[src/rtl/lsu_pkg.sv]
// Shared types and default sizing for the memory-stage load/store unit.
package lsu_pkg;

    typedef enum logic [1:0] {IDLE, ACCESS, DONE} lsu_state_t;

    localparam int LSU_ADDR_W      = 16;
    localparam int LSU_DATA_W      = 16;
    localparam int LSU_TIMEOUT_CYC = 64;

endpackage

[src/rtl/lsu_timeout_ctr.sv]
// Access watchdog: counts ACCESS cycles and flags when TIMEOUT_CYC-1 is reached.
module lsu_timeout_ctr
    import lsu_pkg::*;
#(
    parameter int TIMEOUT_CYC = LSU_TIMEOUT_CYC
) (
    input  logic clk,
    input  logic reset,
    input  logic clear,
    input  logic enable,
    output logic expired
);

    localparam logic [7:0] LIMIT = 8'(TIMEOUT_CYC - 1);

    logic [7:0] count;

    always_ff @(posedge clk or posedge reset) begin
        if (reset) begin
            count <= '0;
        end else if (clear) begin
            count <= '0;
        end else if (enable) begin
            count <= count + 8'd1;
        end
    end

    assign expired = (count == LIMIT);

endmodule

[src/rtl/mem_stage_lsu.sv]
// MEM-stage load/store unit: req/ack handshake with data memory, pipeline stall and MEM/WB bubble.
// Optional alignment trap enabled by defining LSU_ALIGN_CHECK_EN.
module mem_stage_lsu
    import lsu_pkg::*;
#(
    parameter int ADDR_W      = LSU_ADDR_W,
    parameter int DATA_W      = LSU_DATA_W,
    parameter int TIMEOUT_CYC = LSU_TIMEOUT_CYC
) (
    input  logic              clk,
    input  logic              reset,
    input  logic              valid_m,
    input  logic              memRead_m,
    input  logic              memWrite_m,
    input  logic [ADDR_W-1:0] aluRes_m,
    input  logic [DATA_W-1:0] writeData_m,
    output logic              dmem_req,
    output logic              dmem_we,
    output logic [ADDR_W-1:0] dmem_addr,
    output logic [DATA_W-1:0] dmem_wdata,
    input  logic              dmem_ack,
    input  logic [DATA_W-1:0] dmem_rdata,
    output logic              stall_o,
    output logic              bubble_o,
    output logic [DATA_W-1:0] readData_o,
    output logic              bus_err_o,
    output logic              misalign_o
);

    lsu_state_t state;
    logic       acc;
    logic       expired;

    assign acc = valid_m & (memRead_m | memWrite_m);

    lsu_timeout_ctr #(
        .TIMEOUT_CYC(TIMEOUT_CYC)
    ) u_timeout (
        .clk    (clk),
        .reset  (reset),
        .clear  ((state == IDLE) & acc),
        .enable (state == ACCESS),
        .expired(expired)
    );

`ifdef LSU_ALIGN_CHECK_EN
    logic misalign_q;
    assign misalign_o = misalign_q;
`else
    assign misalign_o = 1'b0;
`endif

    // Ack wins over timeout; dmem_we doubles as the load/store flag of the outstanding access.
    always_ff @(posedge clk or posedge reset) begin
        if (reset) begin
            state      <= IDLE;
            dmem_req   <= 1'b0;
            dmem_we    <= 1'b0;
            dmem_addr  <= '0;
            dmem_wdata <= '0;
            readData_o <= '0;
            bus_err_o  <= 1'b0;
`ifdef LSU_ALIGN_CHECK_EN
            misalign_q <= 1'b0;
`endif
        end else begin
            bus_err_o <= 1'b0;
`ifdef LSU_ALIGN_CHECK_EN
            misalign_q <= 1'b0;
`endif
            case (state)
                IDLE: begin
                    if (acc) begin
`ifdef LSU_ALIGN_CHECK_EN
                        if (aluRes_m[0]) begin
                            misalign_q <= 1'b1;
                            readData_o <= '0;
                            state      <= DONE;
                        end else begin
                            dmem_addr  <= aluRes_m;
                            dmem_wdata <= writeData_m;
                            dmem_we    <= memWrite_m;
                            dmem_req   <= 1'b1;
                            state      <= ACCESS;
                        end
`else
                        dmem_addr  <= aluRes_m;
                        dmem_wdata <= writeData_m;
                        dmem_we    <= memWrite_m;
                        dmem_req   <= 1'b1;
                        state      <= ACCESS;
`endif
                    end
                end
                ACCESS: begin
                    if (dmem_ack) begin
                        dmem_req <= 1'b0;
                        if (!dmem_we) begin
                            readData_o <= dmem_rdata;
                        end
                        state <= DONE;
                    end else if (expired) begin
                        dmem_req   <= 1'b0;
                        readData_o <= '0;
                        bus_err_o  <= 1'b1;
                        state      <= DONE;
                    end
                end
                DONE: begin
                    state <= IDLE;
                end
                default: begin
                    state <= IDLE;
                end
            endcase
        end
    end

    assign stall_o  = ((state == IDLE) & acc) | (state == ACCESS);
    assign bubble_o = stall_o;

endmodule

[config.mk]
export PLATFORM = ihp-sg13g2
export DESIGN_NAME = mem_stage_lsu
export DESIGN_NICKNAME = d
export VERILOG_FILES = /design/src/rtl/lsu_pkg.sv /design/src/rtl/lsu_timeout_ctr.sv /design/src/rtl/mem_stage_lsu.sv
export SDC_FILE = /design/constraint.sdc
export NUM_CORES = 1
export LEC_CHECK = 0
export BUFFER_PORTS_ARGS = -buffer_cell sg13g2_buf_4
export CAP_MARGIN = 20
export CORE_AREA = 20 20 134 137
export CTS_CLUSTER_DIAMETER = 100
export CTS_CLUSTER_SIZE = 5
export DETAILED_ROUTE_END_ITERATION = 16
export DIE_AREA = 0 0 154 157
export MAX_ROUTING_LAYER = Metal4
export PLACE_DENSITY = 0.65
export SYNTH_ARGS = -nofsm -noshare
export SYNTH_HDL_FRONTEND = slang
export SYNTH_SLANG_ARGS = --single-unit
[constraint.sdc]
create_clock -name clk -period 1.45 [get_ports clk]
set_clock_uncertainty 0.1 [all_clocks]
set_input_delay 0 -clock clk [delete_from_list [all_inputs] [get_ports clk]]
set_output_delay 0 -clock clk [all_outputs]
set_load 0.1 [all_outputs]
==> run summary, run 1 <==
The tools report the sum of net half-perimeters after detailed placement as 8030 microns. Per-cell via count in the routed design: 5.11. The worst setup path is of the in -> reg kind. The logs give 771 MHz for the achievable clock frequency and 7.71 mW for the total power consumption of the routed design.

After the last flow step, the layout net total stands at 449. Cell with the largest stage delay on the worst path: sg13g2_dlygate4sd3_1. The analysis attributes to cell leakage a power of 413 nW. The flow ran to the end, but the final reports show violations. Detailed routing placed a total of 58 microns of wire on Metal4. For the register area share after synthesis, the log shows 63.5%. Final weighted congestion of routability-driven global placement: 0.675. Setup repair after global routing left no endpoint under its margin.

The run gives 1 as the max-fanout violation count. The checks that failed: max-fanout violations. The remaining antenna violation count after routing came out at 0. Synthesis produced 204 cells. Summed over all layers, the global routing overflow is 0. The final critical-path required period was 1.30 ns. The run gives 0 as the post-route DRC violation count. The run gives 2,025 as the via count. The max-slew violation count is 0, and the number of warning messages in the yosys log is 1. The run gives 0 as the setup-violating endpoint count in the final report.

The cell repeated most along the worst path is sg13g2_dlygate4sd3_1. STA classifies the critical path endpoint as a register. The worst-case IR drop observed on VDD is 10.2 mV.

For the critical path data required time, the log shows 1.57 ns. The first TritonRoute pass finished after 4 iterations. The transition time at the pin with the least slew margin is 0.277 ns, and the area growth from synthesis to final layout is 59.2%. The logs give 10,900 microns for the overall routed net length and 656 for the count of fill cells added during filler insertion. In this run the count of I/O pins placed on the die edge is 108. When the netlist entered floorplanning its net count stood at 258. The clock passes through at most 2 buffers. The first global-routing pass estimated 16,700 microns of wire.

Sort of element at the start of the critical path: an input pin. Setup total negative slack on the finished layout was measured at 0 ns. In this run the cell area measured after placement is 0.00620 sq mm. The root buffer cell chosen for the clock tree is sg13g2_buf_4. After clock tree synthesis, the setup repair step added 0 buffers.

The floorplan step set the die width to 154 microns. Initial antenna violation count: 0. Traced cell by cell, the critical path runs through dlygate4sd3_1, buf_4, o21ai_1, nor3_2, mux2_1, dlygate4sd3_1. The combined global-route utilization of all metal layers is 8.97%, and the clock sink total is 61.

The part of the cycle the worst path needs is 89.5%, and the critical path data arrival time is 1.41 ns. Hold is met by 0.0487 ns. Overall die area: 0.0242 sq mm. The logs give 26 for the number of unique standard cell types used by synthesis and 58.1% for the utilization after layout.

Of the cells placed in the final design, the portion with a size suffix greater than 1 is 32.6%. The number of inserted diodes is 0, and the post-layout instance area is 0.00750 sq mm. The post-synthesis instance area is 0.00471 sq mm. Worst hold-check path type: in -> reg. The worst stage delay on the critical path is 0.37 ns, and the per-cell routed wire length is 27.6 microns.

The run gives 53 as the DRC violation total after the first TritonRoute iteration. Clock tree synthesis inserted a total of 17 buffers. The effective utilization at floorplan is 36.5%, and the count of input and output buffers is 106. Entering global routing, the biggest net connects 17 pins. In this run the register-to-register setup slack is 0.17 ns. The logs give 2,290 for the via count of the first global-routing pass and 0.0129 sq mm for the core footprint. In the detailed route, the total length drawn on Metal3 is 4590 microns. Dividing total power by cell area gives a power density of 1030 mW/mm^2.

TritonCTS built the clock tree. In this run the number of H-tree levels came out at 4. Of all nets on the critical path, the largest fanout is 7. The run gives 0 as the total number of tap cells. After clock tree synthesis, the clock-pin slew on the worst setup and hold paths is 0.03 ns. The y dimension of the die was 157 microns; the clock latency on the worst-skew pair was 0.33 ns.

The tools report the number of maximum-capacitance constraint violations as 0. The worst relative slew slack came out at 88.9%. The total number of placement rows is 30, and the synthesized area per cell is 23.1 sq um. In this run, synthesis produced a sequential element count of 61.

The post-route Metal2 wirelength was 6290 microns. The count of endpoints failing hold in the final timing report came out at 0.
-- worst paths after layout --
path,endpoint,cells past startpoint,start
min reg2reg,readData_o[15],2,readData_o[15]
min,u_timeout.count[2],4,memRead_m
max in group asynchronous,u_timeout.count[1],5,reset
max reg2reg,readData_o[9],5,state[1]
min in group asynchronous,dmem_addr[3],3,reset
max,dmem_we,6,memWrite_m
-- synthesized netlist by cell type --
cell type         n  area share, %
sg13g2_nor2b_1    1           0.19
sg13g2_nand4_1    2           0.46
sg13g2_buf_8      7            3.5
sg13g2_nand2_1    4           0.62
sg13g2_and2_1     1           0.19
sg13g2_nand2b_1   2           0.39
sg13g2_buf_1      2           0.31
sg13g2_nor4_2     1           0.46
sg13g2_dfrbpq_1  61             63
sg13g2_nor4_1     1           0.23
sg13g2_nor3_2     2           0.69
sg13g2_nor2_1     8            1.2
sg13g2_xnor2_1    4            1.2
sg13g2_o21ai_1   20            3.9
sg13g2_nor3_1     3           0.58
sg13g2_or3_1      1           0.27
sg13g2_tielo      1           0.15
sg13g2_and3_1     1           0.27
sg13g2_xor2_1     1           0.31
sg13g2_or2_1      1           0.19
sg13g2_a22oi_1   16            3.7
sg13g2_inv_1     23            2.7
sg13g2_a21o_1     3           0.81
sg13g2_buf_4      3           0.92
sg13g2_a21oi_1    1           0.19
sg13g2_mux2_1    34             13
-- layer usage --
metal | track usage (%) | share of wire [%] | vias up
Metal2 | 17.7 | 57 | 872
Metal1 | - | - | 1135
Metal4 | 0 | 0.53 | 0
Metal3 | 9.14 | 42 | 18
Metal5 | - | 0 | -
-- stage by stage --
step / std cells / worst slack [ns]
finish: 396 / 0.152
global route: 396 / 0.0827
CTS: 396 / 0.0965
detailed placement: 322 / 0.219
global placement: 322 / 0.283
floorplan: 204 / 0.0717
-- where the power goes --
part | internal [mW] | total [mW] | switching, mW
combinational | 0.973 | 3.20 | 2.22
clock | 0.836 | 1.30 | 0.464
sequential | 2.97 | 3.21 | 0.242
total | 4.77 | 7.71 | 2.93
-- critical path, delay by kind of cell --
| family | cells | cell delay, ns |
|---|---|---|
| simple gates | 1 | 0.26 |
| mux | 1 | 0.22 |
| buf+inv | 3 | 0.81 |
| compound gates | 1 | 0.12 |
-- cells by family after synthesis --
family	after synthesis	share of synthesized area, %
xor gates and xnor gates	5	1.54
and+or+nand+nor	28	5.78
AOI/OAI and AO/OA	40	8.54
other	1	0.154
buffers and inverters	35	7.40
muxes	34	13.1
DFF	61	63.5
-- sequential cells by signal, summed over array words and instances, names as in the netlist --
register,flops
state,2
dmem_addr,16
dmem_wdata,16
readData_o,16
bus_err_o,1
u_timeout.count,8
dmem_req,1
dmem_we,1
-- final cells by class --
type                            instances  area [sq um]  share of cell area (%)
Multi-Input combinational cell        107          1370                    18.3
Sequential cell                        61          2990                    39.9
Clock buffer                           17           392                    5.23
Tie cell                                1          7.26                  0.0968
Timing Repair Buffer                  184          2600                    34.7
Clock inverter                          3          16.3                   0.218
Inverter                               23           125                    1.67
-- repair_timing --
item | CTS | global route
endpoints found under the setup margin | 0 | 1
endpoints found under the hold margin | 61 | 0
hold buffers | 54 | 0
resized for setup | 0 | 1
-- layout by cell type (no fill, tap or decap), types with 4 or more instances in the layout --
cell type	Yosys	routed
sg13g2_mux2_1	34	34
sg13g2_nor2_1	8	8
sg13g2_dlygate4sd3_1	0	54
sg13g2_o21ai_1	20	20
sg13g2_buf_4	3	107
sg13g2_buf_1	2	22
sg13g2_a22oi_1	16	16
sg13g2_dfrbpq_1	61	61
sg13g2_buf_8	7	16
sg13g2_nand2_1	4	4
sg13g2_xnor2_1	4	4
sg13g2_inv_1	23	26
No activity file was read; power rests on OpenSTA's default activity.
==> inputs of run 2 (changes only) <==
- CORE_AREA: 20 20 134 137 -> 20 20 124 127
- DIE_AREA: 0 0 154 157 -> 0 0 144 147
- PLACE_DENSITY: 0.65 -> 0.76
==> run summary, run 2 (synthesis results as in run 1) <==
The run finished, with violations left. The final reports fail on max-fanout violations. The layout cell share with drive strength beyond 1 was 32.5%; the post-placement worst setup slack was 0.201 ns. The maximum fanout along the worst path is 6, and the y dimension of the die is 147 microns. TritonCTS built the clock tree. The worst setup path is launched from a register. The H-tree was split into 4 levels. In this run, the number of DRC markers left after iteration 0 of detailed routing was 111.

The count of fill cells added during filler insertion was 420; the sum of overflow across all layers after global routing was 0. The remaining antenna violation count after routing is 0. For the maximum clock insertion buffer count, the log shows 2. The via count of the first global-routing pass was 2,520; the number of top-level pins was 108.

The first detailed-routing pass took 4 iterations. For this run, design rule violations remaining after detail routing come to 0. For the count of non-filler cells in the finished layout, the log shows 403. The core footprint came out at 0.0106 sq mm. The worst relative slew slack was 89.6%. Dividing the detail-routed via count by the number of cells gives 5.63.

The worst hold path begins at memRead_m. The count of endpoints failing hold in the final timing report was 0; the total number of tap cells was 0. The count of buffers added on input and output ports is 106. The slowest stage of the critical path belongs to the cell sg13g2_dlygate4sd3_1. The wire-length estimate of the detail-placed layout is 8280 microns.

Dividing the detail-routed wire length by the instance count gives 30.1 microns. The worst-case vdd ir drop came out at 8.35 mV. The worst stage delay on the critical path came out at 0.40 ns. After layout, the worst path uses 96.2% of the clock period. The worst register-to-register path has a depth of 6.

The endpoint identified for the worst register-to-register timing path is readData_o[15]. The most heavily used metal layer in global routing is Metal2. The number of cells after detailed placement is 322. Summed over all cells, the static leakage comes to 273 nW.

The horizontal die dimension came out at 144 microns. The tools report the max-slew violation count as 0. At the end of the flow, the number of nets in the layout was 456. Setup violations remaining at the end of the flow were counted as 0.

Leaving out fill and tap cells, the most frequent cells in the layout are sg13g2_buf_4, sg13g2_dfrbpq_1, sg13g2_dlygate4sd3_1. The number of maximum-capacitance constraint violations is 0, and the critical path data required time is 1.56 ns. In the post-route analysis, the smallest setup slack over all paths is 0.0550 ns. The startpoint identified for the worst register-to-register timing path is state[1]. The logs give 2,270 for the via count and 20.6% for the Metal2 track utilization from global routing. The largest registers in the layout are dmem_addr x16, dmem_wdata x16, readData_o x16. The tools report the effective utilization at floorplan as 44.5%. The path with the worst hold slack has its endpoint at u_timeout.count[6].

For the overall die area, the log shows 0.0212 sq mm. The count of cells along the worst hold path was 4; the maximum number of pins on one net before global-route repair was 17. The tools report the overall routed net length as 12,100 microns. Based on the critical path, the design can be clocked at up to 717 MHz. For the initial antenna violation count, the log shows 0. The combined global-route utilization of all metal layers is 11.3%.

The critical path is of the reg -> reg type. The fraction of Metal3 tracks used by global routing came out at 12.6%. The area growth from synthesis to layout is 61.8%. The clock latency on the worst-skew pair was 0.33 ns; the first-pass GRT wire length was 18,400 microns. Clock tree synthesis selected as its root buffer the cell sg13g2_buf_4. Routability-driven placement finished with a final weighted congestion of 0.734.

In this run the worst hold path is classified as in -> reg. Metal4 layer usage reported by global route: 0.111%. The transition time at the pin with the least slew margin was 0.261 ns; the clock sink total was 61.

The repair_antennas step left the layout with diodes totalling 0. The signal on the critical path passes through nand2b_2, a21o_2, buf_2, a22oi_1, dlygate4sd3_1, o21ai_1. The critical path data arrival time was 1.51 ns. For the max-fanout violation count, the log shows 1.

The most common library cell in the layout ignoring fill and taps is sg13g2_buf_4. The flop-to-flop setup slack is 0.06 ns. Power spread over the standard cell area amounts to 1030 mW/mm^2. The tools report the kind of end point of the critical path as a register. The clock period could shrink to 1.39 ns. The number of buffers added by the clock tree synthesis step was 17; the CTS clock-pin slew for the worst setup and hold paths was 0.03 ns. The total number of placement rows came out at 27.
## run 2: how the worst max path moves through the flow
stage	end	cells after the start	startpoint
global placement	dmem_wdata[1]	5	memWrite_m
floorplan	bus_err_o	1	reset
finish	readData_o[15]	6	state[1]
global route	readData_o[15]	6	state[1]
detailed placement	readData_o[1]	5	state[0]
CTS	readData_o[11]	5	state[0]
## run 2: stage by stage
stage | utilization, % | total power [mW] | setup TNS (ns) | hold WS, ns | instance area, sq um
after floorplan | - | 5.46 | 0 | 0.0292 | 4710
after global placement | 58.6 | 6.28 | 0 | 0.0943 | 6210
after detailed placement | 58.6 | 6.33 | 0 | 0.0957 | 6210
after CTS | 71.6 | 7.85 | 0 | 0.0258 | 7580
after global routing | 72.0 | 8.12 | -0.0314 | 0.0981 | 7620
final | 72.0 | 7.87 | 0 | 0.0563 | 7620
## run 2: timing repair
item | 4_1_cts | 5_1_grt
setup endpoints to repair | 0 | 6
hold buffers | 59 | 0
hold endpoints to repair | 65 | 0
gates resized for setup | 0 | 3
setup buffers | 0 | 2
## run 2: critical path: cells and delay by family (launching register included)
family	cells	cell delay, ns
flip-flops	1	0.21
AO/OA/AOI/OAI	3	0.31
buffers and inverters	2	0.51
AND/OR/NAND/NOR	1	0.15
## run 2: power breakdown
group	switching (mW)	internal, mW
combinational	2.28	1.05
clock	0.473	0.835
sequential	0.258	2.97
total	3.01	4.85
## run 2: per-layer routing
| metal | routed length, microns | vias to the layer above |
|---|---|---|
| Metal1 | - | 1155 |
| Metal2 | 6540 | 1076 |
| Metal3 | 5400 | 39 |
| Metal4 | 177 | 0 |
| Metal5 | 0 | - |
## run 2: final cells by class
type / instances / area [sq um] / share of cell area (%)
sequential: 61 / 2990 / 39.2
clock inverter: 3 / 16.3 / 0.214
multi-input combinational: 107 / 1370 / 18.0
clock buffer: 17 / 392 / 5.15
tie: 1 / 7.26 / 0.0953
inverter: 23 / 125 / 1.64
timing repair buffer: 191 / 2720 / 35.7
